## src/rtl/firebird7_in_gate1_tessent_data_mux_ctrl_if.sv

```systemverilog
// Handshake bundle between the gate1 IJTAG TDR / functional path and the
// data mux select controller.
interface firebird7_in_gate1_tessent_data_mux_ctrl_if #(
  parameter int unsigned CNT_W = 8
);
  logic             ijtag_req;
  logic             ijtag_err_clr;
  logic             func_busy;
  logic             ijtag_ack;
  logic             func_stall;
  logic             ijtag_select;
  logic             data_valid;
  logic             timeout_err;
  logic [CNT_W-1:0] switch_count;

  modport master (
    output ijtag_req, ijtag_err_clr, func_busy,
    input  ijtag_ack, func_stall, ijtag_select, data_valid, timeout_err, switch_count
  );

  modport slave (
    input  ijtag_req, ijtag_err_clr, func_busy,
    output ijtag_ack, func_stall, ijtag_select, data_valid, timeout_err, switch_count
  );
endinterface

```

## src/rtl/firebird7_in_gate1_tessent_data_mux_ctrl.sv

```systemverilog
// Sequences the gate1 IJTAG/functional data mux select: stall, drain, settle,
// grant, settle back. All outputs are flops loaded from the next-state decode.
module firebird7_in_gate1_tessent_data_mux_ctrl #(
  parameter int unsigned SETTLE_CYCLES = 4,
  parameter int unsigned DRAIN_TIMEOUT = 255,
  parameter int unsigned CNT_W         = 8
) (
  input logic ijtag_tck,
  input logic ijtag_reset,
  firebird7_in_gate1_tessent_data_mux_ctrl_if.slave bus
);

  localparam int unsigned SET_W = $clog2(SETTLE_CYCLES + 1);
  localparam int unsigned DRN_W = $clog2(DRAIN_TIMEOUT + 1);
  localparam logic [CNT_W-1:0] CNT_MAX = '1;

  typedef enum logic [2:0] {
    ST_FUNC       = 3'd0,
    ST_DRAIN      = 3'd1,
    ST_SETTLE_IN  = 3'd2,
    ST_IJTAG      = 3'd3,
    ST_SETTLE_OUT = 3'd4
  } state_e;

  state_e           state_q, state_d;
  logic [SET_W-1:0] set_cnt_q, set_cnt_d;
  logic [DRN_W-1:0] drn_cnt_q, drn_cnt_d;
  logic [CNT_W-1:0] sw_cnt_q, sw_cnt_d;
  logic             err_q, err_d, err_set;
  logic             sel_q, sel_d;
  logic             stall_q, stall_d;
  logic             ack_q, ack_d;
  logic             valid_q, valid_d;

  // State, counter and output registers
  always_ff @(posedge ijtag_tck) begin
    if (ijtag_reset) begin
      state_q   <= ST_FUNC;
      set_cnt_q <= '0;
      drn_cnt_q <= '0;
      sw_cnt_q  <= '0;
      err_q     <= 1'b0;
      sel_q     <= 1'b0;
      stall_q   <= 1'b0;
      ack_q     <= 1'b0;
      valid_q   <= 1'b1;
    end else begin
      state_q   <= state_d;
      set_cnt_q <= set_cnt_d;
      drn_cnt_q <= drn_cnt_d;
      sw_cnt_q  <= sw_cnt_d;
      err_q     <= err_d;
      sel_q     <= sel_d;
      stall_q   <= stall_d;
      ack_q     <= ack_d;
      valid_q   <= valid_d;
    end
  end

  // Next-state, counters, sticky error and switch count
  always_comb begin
    state_d   = state_q;
    set_cnt_d = set_cnt_q;
    drn_cnt_d = drn_cnt_q;
    err_set   = 1'b0;
    unique case (state_q)
      ST_FUNC: begin
        if (bus.ijtag_req) begin
          state_d   = ST_DRAIN;
          drn_cnt_d = '0;
        end
      end
      ST_DRAIN: begin
        if (!bus.ijtag_req) begin
          state_d = ST_FUNC;
        end else if (!bus.func_busy) begin
          state_d   = ST_SETTLE_IN;
          set_cnt_d = '0;
        end else if (drn_cnt_q == DRN_W'(DRAIN_TIMEOUT - 1)) begin
          // Functional side never drained: force the switch and flag it
          state_d   = ST_SETTLE_IN;
          set_cnt_d = '0;
          err_set   = 1'b1;
        end else begin
          drn_cnt_d = drn_cnt_q + DRN_W'(1);
        end
      end
      ST_SETTLE_IN: begin
        if (set_cnt_q == SET_W'(SETTLE_CYCLES - 1)) state_d = ST_IJTAG;
        else                                         set_cnt_d = set_cnt_q + SET_W'(1);
      end
      ST_IJTAG: begin
        if (!bus.ijtag_req) begin
          state_d   = ST_SETTLE_OUT;
          set_cnt_d = '0;
        end
      end
      ST_SETTLE_OUT: begin
        if (set_cnt_q == SET_W'(SETTLE_CYCLES - 1)) state_d = ST_FUNC;
        else                                         set_cnt_d = set_cnt_q + SET_W'(1);
      end
      default: state_d = ST_FUNC;
    endcase

    sw_cnt_d = sw_cnt_q;
    if (state_q == ST_SETTLE_IN && state_d == ST_IJTAG && sw_cnt_q != CNT_MAX)
      sw_cnt_d = sw_cnt_q + CNT_W'(1);

    err_d = err_q;
    if (err_set)                err_d = 1'b1;
    else if (bus.ijtag_err_clr) err_d = 1'b0;
  end

  // Moore output decode of the upcoming state, loaded into the output flops
  always_comb begin
    sel_d   = 1'b0;
    stall_d = 1'b0;
    ack_d   = 1'b0;
    valid_d = 1'b1;
    unique case (state_d)
      ST_FUNC:       ;
      ST_DRAIN:      stall_d = 1'b1;
      ST_SETTLE_IN: begin
        sel_d   = 1'b1;
        stall_d = 1'b1;
        valid_d = 1'b0;
      end
      ST_IJTAG: begin
        sel_d   = 1'b1;
        stall_d = 1'b1;
        ack_d   = 1'b1;
      end
      ST_SETTLE_OUT: begin
        stall_d = 1'b1;
        valid_d = 1'b0;
      end
      default: ;
    endcase
  end

  assign bus.ijtag_select = sel_q;
  assign bus.func_stall   = stall_q;
  assign bus.ijtag_ack    = ack_q;
  assign bus.data_valid   = valid_q;
  assign bus.timeout_err  = err_q;
  assign bus.switch_count = sw_cnt_q;

endmodule

```

## src/flat_wrapper.sv

```systemverilog
// flat-port wrapper written by rule: the top's interface ports become plain ports
module firebird7_in_gate1_tessent_data_mux_ctrl_flat 
#(
  parameter int unsigned SETTLE_CYCLES = 4,
  parameter int unsigned DRAIN_TIMEOUT = 255,
  parameter int unsigned CNT_W         = 8
)
  (ijtag_tck, ijtag_reset, bus_ijtag_req, bus_ijtag_err_clr, bus_func_busy, bus_ijtag_ack, bus_func_stall, bus_ijtag_select, bus_data_valid, bus_timeout_err, bus_switch_count);
  firebird7_in_gate1_tessent_data_mux_ctrl_if #(.CNT_W(CNT_W)) bus_i ();
  input logic ijtag_tck;
  input logic ijtag_reset;
  input wire logic [$bits(bus_i.ijtag_req)-1:0] bus_ijtag_req;
  input wire logic [$bits(bus_i.ijtag_err_clr)-1:0] bus_ijtag_err_clr;
  input wire logic [$bits(bus_i.func_busy)-1:0] bus_func_busy;
  output wire logic [$bits(bus_i.ijtag_ack)-1:0] bus_ijtag_ack;
  output wire logic [$bits(bus_i.func_stall)-1:0] bus_func_stall;
  output wire logic [$bits(bus_i.ijtag_select)-1:0] bus_ijtag_select;
  output wire logic [$bits(bus_i.data_valid)-1:0] bus_data_valid;
  output wire logic [$bits(bus_i.timeout_err)-1:0] bus_timeout_err;
  output wire logic [$bits(bus_i.switch_count)-1:0] bus_switch_count;
  assign bus_i.ijtag_req = bus_ijtag_req;
  assign bus_i.ijtag_err_clr = bus_ijtag_err_clr;
  assign bus_i.func_busy = bus_func_busy;
  assign bus_ijtag_ack = bus_i.ijtag_ack;
  assign bus_func_stall = bus_i.func_stall;
  assign bus_ijtag_select = bus_i.ijtag_select;
  assign bus_data_valid = bus_i.data_valid;
  assign bus_timeout_err = bus_i.timeout_err;
  assign bus_switch_count = bus_i.switch_count;
  firebird7_in_gate1_tessent_data_mux_ctrl #(.SETTLE_CYCLES(SETTLE_CYCLES), .DRAIN_TIMEOUT(DRAIN_TIMEOUT), .CNT_W(CNT_W)) u_core (.ijtag_tck(ijtag_tck), .ijtag_reset(ijtag_reset), .bus(bus_i));
endmodule
```

## config.mk

```make
export PLATFORM = asap7
export DESIGN_NAME = firebird7_in_gate1_tessent_data_mux_ctrl_flat
export DESIGN_NICKNAME = d
export VERILOG_FILES = /design/src/rtl/firebird7_in_gate1_tessent_data_mux_ctrl_if.sv /design/src/rtl/firebird7_in_gate1_tessent_data_mux_ctrl.sv /design/src/flat_wrapper.sv
export SDC_FILE = /design/constraint.sdc
export NUM_CORES = 1
export LEC_CHECK = 0
export BUFFER_PORTS_ARGS = -buffer_cell BUFx3_ASAP7_75t_R
export CORE_ASPECT_RATIO = 0.6
export CORE_UTILIZATION = 64
export CORNER = TC
export CTS_BUF_LIST = BUFx8_ASAP7_75t_R
export DETAILED_ROUTE_END_ITERATION = 10
export PLACE_DENSITY = 0.88
export SETUP_SLACK_MARGIN = 15.0
export SLEW_MARGIN = 20
export SYNTH_ARGS = -nofsm -noshare
export SYNTH_HDL_FRONTEND = slang
export SYNTH_SLANG_ARGS = --single-unit
```

## constraint.sdc

```tcl
# times in ps, capacitances in fF
create_clock -name ijtag_tck -period 655 [get_ports ijtag_tck]
set_clock_uncertainty 5 [all_clocks]
set_input_delay 32.75 -clock ijtag_tck [delete_from_list [all_inputs] [get_ports ijtag_tck]]
set_output_delay 32.75 -clock ijtag_tck [all_outputs]
set_load 2 [all_outputs]
```

## asap7_excerpts/config.mk

```make
# Excerpt of asap7/config.mk
# A value set with ?= is a default, which the design's own settings replace.
export DONT_USE_CELLS          = *x1p*_ASAP7* *xp*_ASAP7*
export DONT_USE_CELLS          += SDF* ICG*
export IO_PLACER_H             ?= M4
export IO_PLACER_V             ?= M5
export PLACE_DENSITY ?= 0.60
export MIN_ROUTING_LAYER       ?= M2
export MIN_CLK_ROUTING_LAYER   ?= M4
export MAX_ROUTING_LAYER       ?= M7
```

## asap7_excerpts/tech.lef

```lef
# Excerpt of asap7/lef/asap7_tech_1x_201209.lef
LAYER M1
  TYPE ROUTING ;
  DIRECTION VERTICAL ;
  PITCH 0.036 ;
  WIDTH 0.018 ;
END M1
LAYER M2
  TYPE ROUTING ;
  DIRECTION HORIZONTAL ;
  WIDTH 0.018 ;
  PITCH 0.045 0.036 ;
END M2
LAYER M3
  TYPE ROUTING ;
  DIRECTION VERTICAL ;
  PITCH 0.036 ;
  WIDTH 0.018 ;
END M3
LAYER M4
  TYPE ROUTING ;
  DIRECTION HORIZONTAL ;
  PITCH 0.048 ;
  WIDTH 0.024 ;
END M4
LAYER M5
  TYPE ROUTING ;
  DIRECTION VERTICAL ;
  PITCH 0.048 ;
  WIDTH 0.024 ;
END M5
LAYER M6
  TYPE ROUTING ;
  DIRECTION HORIZONTAL ;
  PITCH 0.064 ;
  WIDTH 0.032 ;
END M6
LAYER M7
  TYPE ROUTING ;
  DIRECTION VERTICAL ;
  PITCH 0.064 ;
  WIDTH 0.032 ;
  TYPE ROUTING ;
  DIRECTION VERTICAL ;
END M7
# Excerpt of asap7/lef/asap7sc7p5t_28_R_1x_220121a.lef
SITE asap7sc7p5t
  CLASS CORE ;
  SIZE 0.054 BY 0.270 ;
END asap7sc7p5t
```

## asap7_excerpts/setRC.tcl

```tcl
# Excerpt of asap7/setRC.tcl
# Resistance in kohm and capacitance in fF, per um of wire. Final timing uses extracted values instead.
set_layer_rc -layer M2 -resistance 4.62311E-02 -capacitance 1.84542E-01
set_layer_rc -layer M3 -resistance 3.63251E-02 -capacitance 1.53955E-01
set_layer_rc -layer M4 -resistance 2.03083E-02 -capacitance 1.89434E-01
set_layer_rc -layer M5 -resistance 1.93005E-02 -capacitance 1.71593E-01
set_layer_rc -layer M6 -resistance 1.18619E-02 -capacitance 1.76146E-01
set_layer_rc -layer M7 -resistance 1.25311E-02 -capacitance 1.47030E-01
set_wire_rc -signal -resistance 3.23151E-02 -capacitance 1.73323E-01
set_wire_rc -clock -resistance 5.13971E-02 -capacitance 1.44549E-01
```

## asap7_excerpts/cells.lib

```liberty
/* An excerpt, not the whole library; the values are those that the flow read. It holds, for a
   selection of cell families, the type with the most total area after synthesis of the first run.
   It also covers part of the worst setup path after synthesis of the first run. Delay tables are
   given for some arcs of that path, cut to the rows and columns near its slews and loads. Further
   tables are examples, with their first few index points only. All files have the units and
   conditions of the first. Everything else is left out. */
/* asap7/lib/NLDM/asap7sc7p5t_AO_RVT_TT_nldm_211120.lib.gz */
library (asap7sc7p5t_AO_RVT_TT_nldm_211120) {
  delay_model : table_lookup;
  capacitive_load_unit (1,ff);
  leakage_power_unit : "1pW";
  time_unit : "1ps";
  voltage_unit : "1V";
  nom_temperature : 25;
  nom_voltage : 0.7;
  operating_conditions (PVT_0P7V_25C) {
    process : 1;
    temperature : 25;
    voltage : 0.7;
  }
  lu_table_template (delay_template_7x7_x1) {
    variable_1 : input_net_transition;
    variable_2 : total_output_net_capacitance;
  }
  cell (AO21x1_ASAP7_75t_R) {
    area : 0.08748;
    pin (Y) {
      direction : output;
      function : "(A1 * A2) + (B)";
      timing () {
        related_pin : "A1";
        timing_sense : positive_unate;
        timing_type : combinational;
        cell_rise (delay_template_7x7_x1) {
          index_1 ("10, 20, 40");
          index_2 ("0.72, 1.44");
          values ( \
            "17.9467, 21.2481", \
            "20.0007, 23.3056", \
            "23.2077, 26.5691" \
          );
        }
      }
    }
    pin (A1) {
      direction : input;
      capacitance : 0.556025;
    }
    pin (A2) {
      direction : input;
      capacitance : 0.57002;
    }
    pin (B) {
      direction : input;
      capacitance : 0.570737;
    }
  }
  cell (AO21x2_ASAP7_75t_R) {
    area : 0.10206;
    pin (Y) {
      direction : output;
      function : "(A1 * A2) + (B)";
      timing () {
        related_pin : "A1";
        timing_sense : positive_unate;
        timing_type : combinational;
        cell_rise (delay_template_7x7_x1) {
          index_1 ("5, 10, 20");
          index_2 ("1.44, 2.88, 5.76");
          values ( \
            "20.2842, 23.944, 30.2981", \
            "21.4301, 25.0835, 31.4383", \
            "23.6579, 27.293, 33.6409" \
          );
        }
      }
    }
    pin (A1) {
      direction : input;
      capacitance : 0.556339;
    }
    pin (A2) {
      direction : input;
      capacitance : 0.5718;
    }
    pin (B) {
      direction : input;
      capacitance : 0.572446;
    }
  }
  cell (AOI211x1_ASAP7_75t_R) {
    area : 0.17496;
    pin (Y) {
      direction : output;
      function : "(!A1 * !B * !C) + (!A2 * !B * !C)";
      timing () {
        related_pin : "A1";
        timing_sense : negative_unate;
        timing_type : combinational;
        cell_rise (delay_template_7x7_x1) {
          index_1 ("20, 40, 80");
          index_2 ("2.88, 5.76");
          values ( \
            "29.3844, 46.0404", \
            "33.4553, 50.1525", \
            "39.6886, 57.7546" \
          );
        }
      }
    }
    pin (A1) {
      direction : input;
      capacitance : 0.821352;
    }
    pin (A2) {
      direction : input;
      capacitance : 0.905058;
    }
    pin (B) {
      direction : input;
      capacitance : 0.880672;
    }
    pin (C) {
      direction : input;
      capacitance : 0.96419;
    }
  }
}
/* asap7/lib/NLDM/asap7sc7p5t_INVBUF_RVT_TT_nldm_220122.lib.gz */
library (asap7sc7p5t_INVBUF_RVT_TT_nldm_211120) {
  lu_table_template (delay_template_7x7_x1) {
    variable_1 : input_net_transition;
    variable_2 : total_output_net_capacitance;
  }
  cell (BUFx6f_ASAP7_75t_R) {
    area : 0.1458;
    pin (Y) {
      direction : output;
      function : "A";
      timing () {
        related_pin : "A";
        timing_sense : positive_unate;
        timing_type : combinational;
        cell_rise (delay_template_7x7_x1) {
          index_1 ("40, 80");
          index_2 ("2.88, 5.76, 11.52");
          values ( \
            "24.7103, 27.1907, 31.4782", \
            "31.5073, 34.1041, 38.4662" \
          );
        }
      }
    }
    pin (A) {
      direction : input;
      capacitance : 1.20287;
    }
  }
  cell (INVx1_ASAP7_75t_R) {
    area : 0.04374;
    leakage_power () {
      value : 51.1588;
    }
    pin (Y) {
      direction : output;
      function : "!A";
    }
    pin (A) {
      direction : input;
      capacitance : 0.619928;
    }
  }
}
/* asap7/lib/NLDM/asap7sc7p5t_SEQ_RVT_TT_nldm_220123.lib */
library (asap7sc7p5t_SEQ_RVT_TT_nldm_220123) {
  lu_table_template (delay_template_7x7) {
    variable_1 : input_net_transition;
    variable_2 : total_output_net_capacitance;
  }
  power_lut_template (passive_power_template_7x1) {
    variable_1 : input_transition_time;
  }
  cell (DFFHQNx1_ASAP7_75t_R) {
    area : 0.2916;
    leakage_power () {
      value : 229.737;
    }
    pin (QN) {
      direction : output;
      function : "IQN";
      timing () {
        related_pin : "CLK";
        timing_sense : non_unate;
        timing_type : rising_edge;
        cell_fall (delay_template_7x7) {
          index_1 ("5, 10");
          index_2 ("1.44, 2.88, 5.76");
          values ( \
            "50.6291, 58.9449, 71.3712", \
            "52.3665, 60.6831, 73.1098" \
          );
        }
      }
    }
    pin (CLK) {
      direction : input;
      capacitance : 0.474736;
      internal_power () {
        when : "(!D * !QN)";
        fall_power (passive_power_template_7x1) {
          index_1 ("5, 10");
          values ( \
            "0.573837, 0.570405" \
          );
        }
      }
    }
    pin (D) {
      direction : input;
      capacitance : 0.558822;
    }
    ff (IQN,IQNN) {
      clocked_on : "CLK";
      next_state : "!D";
    }
  }
}
/* asap7/lib/NLDM/asap7sc7p5t_SIMPLE_RVT_TT_nldm_211120.lib.gz */
library (asap7sc7p5t_SIMPLE_RVT_TT_nldm_211120) {
  lu_table_template (delay_template_7x7_x1) {
    variable_1 : input_net_transition;
    variable_2 : total_output_net_capacitance;
  }
  cell (AND3x1_ASAP7_75t_R) {
    area : 0.08748;
    leakage_power () {
      value : 100.76;
    }
    pin (Y) {
      direction : output;
      function : "(A * B * C)";
    }
    pin (A) {
      direction : input;
      capacitance : 0.589755;
    }
    pin (B) {
      direction : input;
      capacitance : 0.553015;
    }
    pin (C) {
      direction : input;
      capacitance : 0.55229;
    }
  }
  cell (OR3x1_ASAP7_75t_R) {
    area : 0.08748;
    leakage_power () {
      value : 98.7865;
    }
    pin (Y) {
      direction : output;
      function : "(A) + (B) + (C)";
    }
    pin (A) {
      direction : input;
      capacitance : 0.591509;
    }
    pin (B) {
      direction : input;
      capacitance : 0.553062;
    }
    pin (C) {
      direction : input;
      capacitance : 0.553348;
    }
  }
  cell (OR4x1_ASAP7_75t_R) {
    area : 0.10206;
    pin (Y) {
      direction : output;
      function : "(A) + (B) + (C) + (D)";
      timing () {
        related_pin : "A";
        timing_sense : positive_unate;
        timing_type : combinational;
        cell_fall (delay_template_7x7_x1) {
          index_1 ("10, 20, 40, 80");
          index_2 ("0.72, 1.44");
          values ( \
            "32.5444, 36.6141", \
            "34.8746, 38.9533", \
            "40.6072, 44.657", \
            "49.3428, 53.5045" \
          );
        }
      }
    }
    pin (A) {
      direction : input;
      capacitance : 0.596175;
    }
    pin (B) {
      direction : input;
      capacitance : 0.551855;
    }
    pin (C) {
      direction : input;
      capacitance : 0.547777;
    }
    pin (D) {
      direction : input;
      capacitance : 0.567232;
    }
  }
  cell (OR5x1_ASAP7_75t_R) {
    area : 0.11664;
    pin (Y) {
      direction : output;
      function : "(A) + (B) + (C) + (D) + (E)";
      timing () {
        related_pin : "E";
        timing_sense : positive_unate;
        timing_type : combinational;
        cell_fall (delay_template_7x7_x1) {
          index_1 ("5, 10, 20");
          index_2 ("2.88, 5.76");
          values ( \
            "57.2298, 69.0952", \
            "58.3369, 70.1981", \
            "60.2208, 72.0801" \
          );
        }
      }
    }
    pin (A) {
      direction : input;
      capacitance : 0.516661;
    }
    pin (B) {
      direction : input;
      capacitance : 0.469667;
    }
    pin (C) {
      direction : input;
      capacitance : 0.468006;
    }
    pin (D) {
      direction : input;
      capacitance : 0.468636;
    }
    pin (E) {
      direction : input;
      capacitance : 0.505944;
    }
  }
}
```

# Use of the excerpt's cells after synthesis of the first run
synth_cell_usage:
  columns: ["cell_type", "n", "total_area_um2"]
  rows:
  - ["DFFHQNx1", 26, 7.582]
  - ["AND3x1", 19, 1.662]
  - ["OR3x1", 17, 1.487]
  - ["INVx1", 30, 1.312]
  - ["AOI211x1", 4, 0.700]
  - ["OR4x1", 6, 0.612]
  - ["OR5x1", 4, 0.467]
  - ["AO21x1", 4, 0.350]
  - ["BUFx6f", 1, 0.146]
  - ["AO21x2", 1, 0.102]
  - ["other types (19)", 58, 6.080]
  - ["total", 170, 20.499]

# Worst setup path after synthesis of the first run, arc by arc
# Ideal clock, no wire load.
synth_launch:
  path_kind: "register to register"
  launch_clock_arrival_ps: 0.0
synth_arcs:
  columns: ["cell_type", "arc", "edge_in_out", "in_slew_ps", "load_fF", "cell_delay_ps"]
  rows:
  - ["DFFHQNx1", "CLK->QN", "rise->fall", 0.0, 3.54, 60.1]
  - ["OR4x1", "A->Y", "fall->fall", 39.1, 0.51, 39.2]
  - ["OR5x1", "E->Y", "fall->fall", 12.8, 3.39, 61.0]
  - ["AOI211x1", "A1->Y", "fall->rise", 34.9, 3.35, 35.1]
  - ["BUFx6f", "A->Y", "rise->rise", 53.0, 6.27, 29.8]
  - ["AO21x2", "A1->Y", "rise->rise", 14.9, 2.36, 24.8]
  - ["AO21x1", "A1->Y", "rise->rise", 15.9, 0.56, 18.4]
synth_capture:
  arrival_time_ps: 268.4
  required_ps: 630.4
  setup_slack_ps: 362.0

==> metrics.sh, run 1 <==
NUM_IO_PINS=18
YOSYS_WARNINGS=1
POST-CTS-SETUP-BUFFER-COUNT=0
AREA_OF_THE_CORE_UM2=29.31
DRTPASS1ITERATIONS=2
WL_M2_UM=150
CRITICAL_PATH.STARTPOINT_TYPE='flip-flop'
CRITICAL_PATH.MAX_FANOUT=13
SYNTH_FP_NETS=175
DPL.CELL_COUNT=210
SEQUENTIAL_FRACTION_OF_THE_SYNTHESIS_AREA_PCT=36.98
MAX-VDD-IR-DROP_V=0.001567
FINAL.MIN_CLOCK_PERIOD_PS=335.3
CLK_LATENCY_PS=47
STATUS='complete, no violations'
DP.FINAL_HPWL_UM=283
POST_SYNTH_INST_COUNT=170
CTS_ROOT_BUFFER='BUFx8_ASAP7_75t_R'
POST_ROUTE_CELLS_DRIVE_ABOVE_1_SHARE_PCT=24.32
AREAGROWTHSYNTHTOFINISH_PCT=11.95
NUMBER_OF_H_TREE_LEVELS=1
FINAL_NET_COUNT=191
DRC=0
SYNTH.CELL_AREA_UM2=20.50
RR_ENDPOINT='u_core.bus.func_stall'
SLEW_VIOL_FINAL=0
RSZ0062_AT_GRT='false'
RR_STARTPOINT='u_core.drn_cnt_q[5]'
FF2FF_SETUP_SLACK_PS=320
PRECTSSETUPSLACK_PS=325.0
M4_WIRELENGTH_UM=54
PERIOD_SHARE_PCT=51.19
WORST_SETUP_PATH_END_KIND='flip-flop'
HEIGHT_OF_THE_DIE_UM=6.384
CTS.CLK_SLEW.WORST_PATHS_PS=18
MAXCAPVIOLCOUNT=0
WIRE_LENGTH_OF_THE_FIRST_GLOBAL_ROUTING_PASS_UM=630
SLEW-LIMIT-HEADROOM_PCT=48.18
INITIAL_CORE_UTIL_PCT=69.95
GRT_OVERFLOW_TOTAL=0
CTS_RESIZED=0
SETUP_SLACK_PS=319.7
FINAL_NUMBER_OF_HOLD_VIOLATING_ENDPOINTS=0
P_LEAK_nW=21.38
CRITPATHLAUNCH='u_core.drn_cnt_q[5]'
DETAILEDROUTE.FIRSTITERATIONVIOLATIONS=32
WORSTSETUPENDPOINT='u_core.bus.func_stall'
MAXIMUM_COUNT_OF_CLOCK_BUFFERS_ALONG_A_SINGLE_PATH=2
ANTENNA_CELLS_INSERTED=0
POST_SYNTH_NUM_CELL_TYPES=29
MAXCLOCKFREQUENCY_MHz=2982
POST_DRT_VIA_CELL_RATIO=7.456
M3_WIRELENGTH_UM=171
SYNTH-SEQ-CELLS=26
PORT_BUFFERS=17
MIN-DELAY-PATH-CLASS='in2reg'
POWER_DENSITY_nW_PER_UM2=4117
FINAL.SETUP.TNS_PS=0
CTS_BUFFERS=3
GRT_START_MAX_NET_PINS=27
TRITONCTS='done'
FINALWIRELENGTH_UM=385
ANT_NETS=0
DIE_W_UM=9.306
SETUP_VIOL=0
REQUIRED_PS=692
DRT-WIRELENGTH-PER-CELL_UM=1.791
GP_CONGESTION=0.5008
NUM_ROWS=15
TIMING_WORST_SETUP_PATH_TYPE='reg2reg'
CRITPATHARRIVALTIME_PS=373
WORST-SLEW-PIN-TRANSITION_PS=165.8
POST_LAYOUT_NONFILLER_INSTANCES=215
GRT.TOTAL_USAGE_PCT=8.027
TRITONCTS_NUM_SINKS=26
GRT_PASS1_VIAS=1430
R2R.WORST_PATH.CELLS=5
DR_TOTAL_VIAS=1603
DIE_AREA_UM2=59.41
SYNTH.AVG_CELL_AREA_UM2=0.1206
## power breakdown
part	internal (mW)	total (mW)	switching (mW)
logic	0.00459	0.00996	0.00536
clock network	0.0208	0.0355	0.0147
registers	0.0480	0.0490	0.00101
total	0.0733	0.0945	0.0211
## Yosys cell counts (all sizes together)
cell type	n	area share, %
NAND2	8	3.4
OR2	7	3.1
BUF	7	3.3
OR3	17	7.3
OAI22	1	0.71
NOR2	6	2.6
AND4	1	0.50
OR4	7	3.6
NOR3	1	0.78
AND5	3	1.7
OA21	1	0.50
AND2	7	3.0
AO32	7	4.0
OA31	1	1.1
AOI22	1	0.71
AND3	19	8.1
OAI21	2	1.1
XNOR2	2	1.6
DFFHQN	26	37
AOI211	4	3.4
INV	30	6.4
OR5	4	2.3
AO21	5	2.2
OA211	3	1.7
## stage by stage
stage | util (%) | hold slack [ps] | power, mW | area [um^2]
CTS | 78.31 | 4.599 | 0.09438 | 22.95
global route | 78.31 | 4.688 | 0.09604 | 22.95
finish | 78.31 | 4.848 | 0.09448 | 22.95
floorplan | - | 39.25 | 0.05925 | 20.50
detailed placement | 75.67 | 49.87 | 0.06039 | 22.18
global placement | 75.67 | 49.57 | 0.06019 | 22.18
## flip-flops by register name (all words and copies together) (netlist names)
signal / cells
u_core.bus.data_valid: 1
u_core.bus.func_stall: 1
u_core.bus.ijtag_ack: 1
u_core.bus.switch_count: 8
u_core.bus.timeout_err: 1
u_core.drn_cnt_q: 8
u_core.set_cnt_q: 3
u_core.state_q: 3
## layer usage
metal	up-vias	track usage (%)	part of all wire, %
M7	-	0	0
M4	13	2.879	14
M1	625	-	-
M2	835	19.62	39
M3	130	14.83	44
M5	0	1.820	2.6
M6	0	0	0
## cells in the final DEF, fill, tap and decap left out, types with 3 or more instances in the layout
master	instances
OA211x2_ASAP7_75t_R	3
AND2x2_ASAP7_75t_R	7
AND3x1_ASAP7_75t_R	19
NAND2x1_ASAP7_75t_R	8
INVx1_ASAP7_75t_R	30
OR3x1_ASAP7_75t_R	17
AO21x1_ASAP7_75t_R	4
AO32x1_ASAP7_75t_R	7
BUFx8_ASAP7_75t_R	4
AOI211x1_ASAP7_75t_R	4
OR4x1_ASAP7_75t_R	6
OR2x2_ASAP7_75t_R	6
BUFx3_ASAP7_75t_R	17
DFFHQNx1_ASAP7_75t_R	26
AND5x1_ASAP7_75t_R	3
OR5x1_ASAP7_75t_R	4
NOR2x1_ASAP7_75t_R	6
## cell type report
type / instances / area [um^2]
repair buffers: 18 / 1.560
flip-flops and latches: 26 / 7.582
fillers: 152 / 6.357
well taps: 30 / 0.8748
clock buffers: 4 / 0.6998
inverters: 30 / 1.312
multi-input cells: 107 / 10.92
## what timing repair did
item	CTS	global route
endpoints found under the hold margin	1	0
hold buffers	1	0
setup endpoints to repair	0	0
## worst min path at each step
stage / startpoint / endpoint / slack, ps / depth (start not counted)
floorplan: bus_ijtag_err_clr / u_core.bus.timeout_err / 39 / 2
finish: bus_ijtag_err_clr / u_core.bus.timeout_err / 5 / 3
global route: bus_ijtag_err_clr / u_core.bus.timeout_err / 5 / 3
detailed placement: ijtag_reset / u_core.set_cnt_q[2] / 50 / 2
CTS: bus_ijtag_err_clr / u_core.bus.timeout_err / 5 / 3
global placement: ijtag_reset / u_core.set_cnt_q[2] / 50 / 2
## worst max-delay path, stage by stage (launching register included)
cell	delay (ps)
DFFHQNx1_ASAP7_75t_R	67
OR4x1_ASAP7_75t_R	42
OR5x1_ASAP7_75t_R	63
AOI211x1_ASAP7_75t_R	77
NOR2x1_ASAP7_75t_R	40
OR3x1_ASAP7_75t_R	36
## logic make-up after synthesis
family,share of synthesized area (%)
xor+xnor,1.565
simple gates,36.27
compound gates,15.43
buf+inv,9.744
flops,36.98
No activity file was read; power rests on OpenSTA's default activity.
==> run 2, diff against run 1 <==
--- a/config.mk
+++ b/config.mk
@@ -7,11 +7,11 @@
 export LEC_CHECK = 0
 export BUFFER_PORTS_ARGS = -buffer_cell BUFx3_ASAP7_75t_R
 export CORE_ASPECT_RATIO = 0.6
-export CORE_UTILIZATION = 64
+export CORE_UTILIZATION = 54
 export CORNER = TC
 export CTS_BUF_LIST = BUFx8_ASAP7_75t_R
 export DETAILED_ROUTE_END_ITERATION = 10
-export PLACE_DENSITY = 0.88
+export PLACE_DENSITY = 0.79
 export SETUP_SLACK_MARGIN = 15.0
 export SLEW_MARGIN = 20
 export SYNTH_ARGS = -nofsm -noshare
==> constraint.sdc (replaced) <==
# times in ps, capacitances in fF
create_clock -name ijtag_tck -period 287 [get_ports ijtag_tck]
set_clock_uncertainty 5 [all_clocks]
set_input_delay 14.35 -clock ijtag_tck [delete_from_list [all_inputs] [get_ports ijtag_tck]]
set_output_delay 14.35 -clock ijtag_tck [all_outputs]
set_load 2 [all_outputs]
==> metrics.sh, run 2 (synthesis gave the netlist of run 1 again) <==
STATUS='complete, no violations'
DIE_W_UM=9.954  # +7.0%
WIRE_LENGTH_OF_THE_FIRST_GLOBAL_ROUTING_PASS_UM=684  # +8.6%
TRITONCTS_NUM_SINKS=26  # unchanged
PORT_BUFFERS=17  # unchanged
CTS_BUFFERS=3  # unchanged
FINAL.MIN_CLOCK_PERIOD_PS=274.1  # -61.23 ps
CRITPATHARRIVALTIME_PS=312  # -60 ps
SETUP_VIOL=0  # unchanged
GP_CONGESTION=0.5309  # +6.0%
FINAL_NET_COUNT=210  # +9.9%
POST_ROUTE_CELLS_DRIVE_ABOVE_1_SHARE_PCT=32.35  # +8.0 points
FINAL_COMMON_CELL='BUFx3_ASAP7_75t_R'
PERIOD_SHARE_PCT=95.49  # +44 points
MAXCAPVIOLCOUNT=0  # unchanged
GRT_OVERFLOW_TOTAL=0  # unchanged
CRITICAL_PATH.MAX_FANOUT=3  # -10
POST_DRT_VIA_CELL_RATIO=6.718  # -9.9%
TIMING_WORST_SETUP_PATH_TYPE='reg2reg'
RSZ0062_AT_GRT='true'
FILLERS=180  # +18%
CTS_ROOT_BUFFER='BUFx8_ASAP7_75t_R'
GRT.TOTAL_USAGE_PCT=8.045  # +0.019 points
PRECTSSETUPSLACK_PS=9.830  # -315.1 ps
ANTENNA_CELLS_INSERTED=0  # unchanged
FINALWIRELENGTH_UM=414  # +7.5%
DRC=0  # unchanged
CRITICAL_PATH.STARTPOINT_TYPE='flip-flop'
GRT_PASS1_VIAS=1471  # +2.9%
SLEW-LIMIT-HEADROOM_PCT=69.52  # +21 points
DR_TOTAL_VIAS=1599  # -0.25%
NUMBER_OF_H_TREE_LEVELS=1  # unchanged
CTS_RESIZED=0  # unchanged
ANT_NETS=0  # unchanged
SETUP_SLACK_PS=12.94  # -306.8 ps
LAYOUT.CELL_AREA.NON_FILLER_UM2=24.74  # +7.8%
DRT-WIRELENGTH-PER-CELL_UM=1.739  # -2.9%
GRT_START_MAX_NET_PINS=17  # -37%
MAXCLOCKFREQUENCY_MHz=3649  # +22%
MAXIMUM_COUNT_OF_CLOCK_BUFFERS_ALONG_A_SINGLE_PATH=2  # unchanged
AREA_OF_THE_CORE_UM2=36.19  # +23%
CTS.CLK_SLEW.WORST_PATHS_PS=18  # about the same
POST_DETAILED_PLACEMENT_CELL_AREA_UM2=23.75  # +7.1%
MIN-DELAY-PATH-CLASS='in2reg'
P_LEAK_nW=24.81  # +16%
AREAGROWTHSYNTHTOFINISH_PCT=20.70
REQUIRED_PS=325  # -367 ps
TRITONCTS='done'
NUM_IO_PINS=18  # unchanged
POWER_DENSITY_nW_PER_UM2=8512  # +110%
WORST_SETUP_PATH_END_KIND='flip-flop'
DIE_AREA_UM2=67.41  # +13%
DETAILEDROUTE.FIRSTITERATIONVIOLATIONS=30  # -6.3%
CLK_LATENCY_PS=47  # about the same
SLEW_VIOL_FINAL=0  # unchanged
INITIAL_CORE_UTIL_PCT=56.65  # -13 points
MOST-COMMON-LAYOUT-CELLS='BUFx3_ASAP7_75t_R, INVx1_ASAP7_75t_R, DFFHQNx1_ASAP7_75t_R, AND3x1_ASAP7_75t_R, OR3x1_ASAP7_75t_R'
DP.FINAL_HPWL_UM=310.6  # +9.8%
FINAL_NUMBER_OF_HOLD_VIOLATING_ENDPOINTS=0  # unchanged
NUM_ROWS=17  # +2
MAX-VDD-IR-DROP_V=0.003202  # +100%
WORST-SLEW-PIN-TRANSITION_PS=97.55  # -68.26 ps
HEIGHT_OF_THE_DIE_UM=6.772  # +6.1%
DRTPASS1ITERATIONS=4  # +2
==> run 2: layout make-up <==
| class | count | area, um^2 | area share, % |
|---|---|---|---|
| flip-flops and latches | 26 | 7.582 | 30.64 |
| clock inverters | 1 | 0.07290 | 0.2946 |
| clock buffers | 3 | 0.5249 | 2.121 |
| multi-input cells | 107 | 10.92 | 44.14 |
| inverters | 30 | 1.341 | 5.421 |
| repair buffers | 37 | 3.310 | 13.38 |
| well taps | 34 | 0.9914 | 4.007 |
==> run 2: final timing paths <==
path | end | cells after the start | slack (ps) | startpoint
setup reg to reg | u_core.drn_cnt_q[7] | 6 | 13 | u_core.drn_cnt_q[4]
hold reg to reg | u_core.set_cnt_q[2] | 2 | 66 | u_core.set_cnt_q[2]
setup / recovery | u_core.drn_cnt_q[7] | 6 | 13 | u_core.drn_cnt_q[4]
hold / removal | u_core.bus.timeout_err | 4 | 2 | bus_ijtag_err_clr
==> run 2: worst max-delay path, stage by stage (launching register included) <==
cell                  delay, ps
DFFHQNx1_ASAP7_75t_R         59
BUFx3_ASAP7_75t_R            25
OR5x1_ASAP7_75t_R            53
OR2x4_ASAP7_75t_R            39
OA211x2_ASAP7_75t_R          32
OR3x1_ASAP7_75t_R            29
AO32x1_ASAP7_75t_R           29
==> run 2: timing repair <==
| action | in CTS | in global routing |
|---|---|---|
| pin swaps | 0 | 1 |
| endpoints found under the hold margin | 4 | 0 |
| hold buffers | 3 | 0 |
| setup endpoints to repair | 1 | 12 |
| setup buffers | 1 | 1 |
==> run 2: metal layers <==
metal	global-route usage, %	part of all wire [%]	wire, um	vias to the layer above
M1	-	-	-	663
M2	20.24	43	178	815
M3	14.42	42	172	108
M4	2.542	12	51	13
M5	1.788	2.7	11	0
M6	0	0	0	0
M7	0	0	0	-
==> run 2: stage by stage <==
| step | hold WS, ps | setup TNS, ps | total power [mW] | instances | util [%] |
|---|---|---|---|---|---|
| after floorplan | 20.85 | -0.4393 | 0.1355 | 170 | - |
| after global placement | 33.74 | 0 | 0.1414 | 229 | 65.63 |
| after detailed placement | 33.49 | 0 | 0.1418 | 229 | 65.63 |
| after CTS | 2.156 | 0 | 0.2115 | 237 | 68.13 |
| after global routing | 2.515 | 0 | 0.2160 | 238 | 68.37 |
| final | 2.031 | 0 | 0.2106 | 238 | 68.37 |
==> run 2: power breakdown <==
group          internal [mW]  switching (mW)
Combinational         0.0139          0.0141
Clock                 0.0372          0.0348
Sequential             0.109         0.00120
Total                  0.161          0.0501
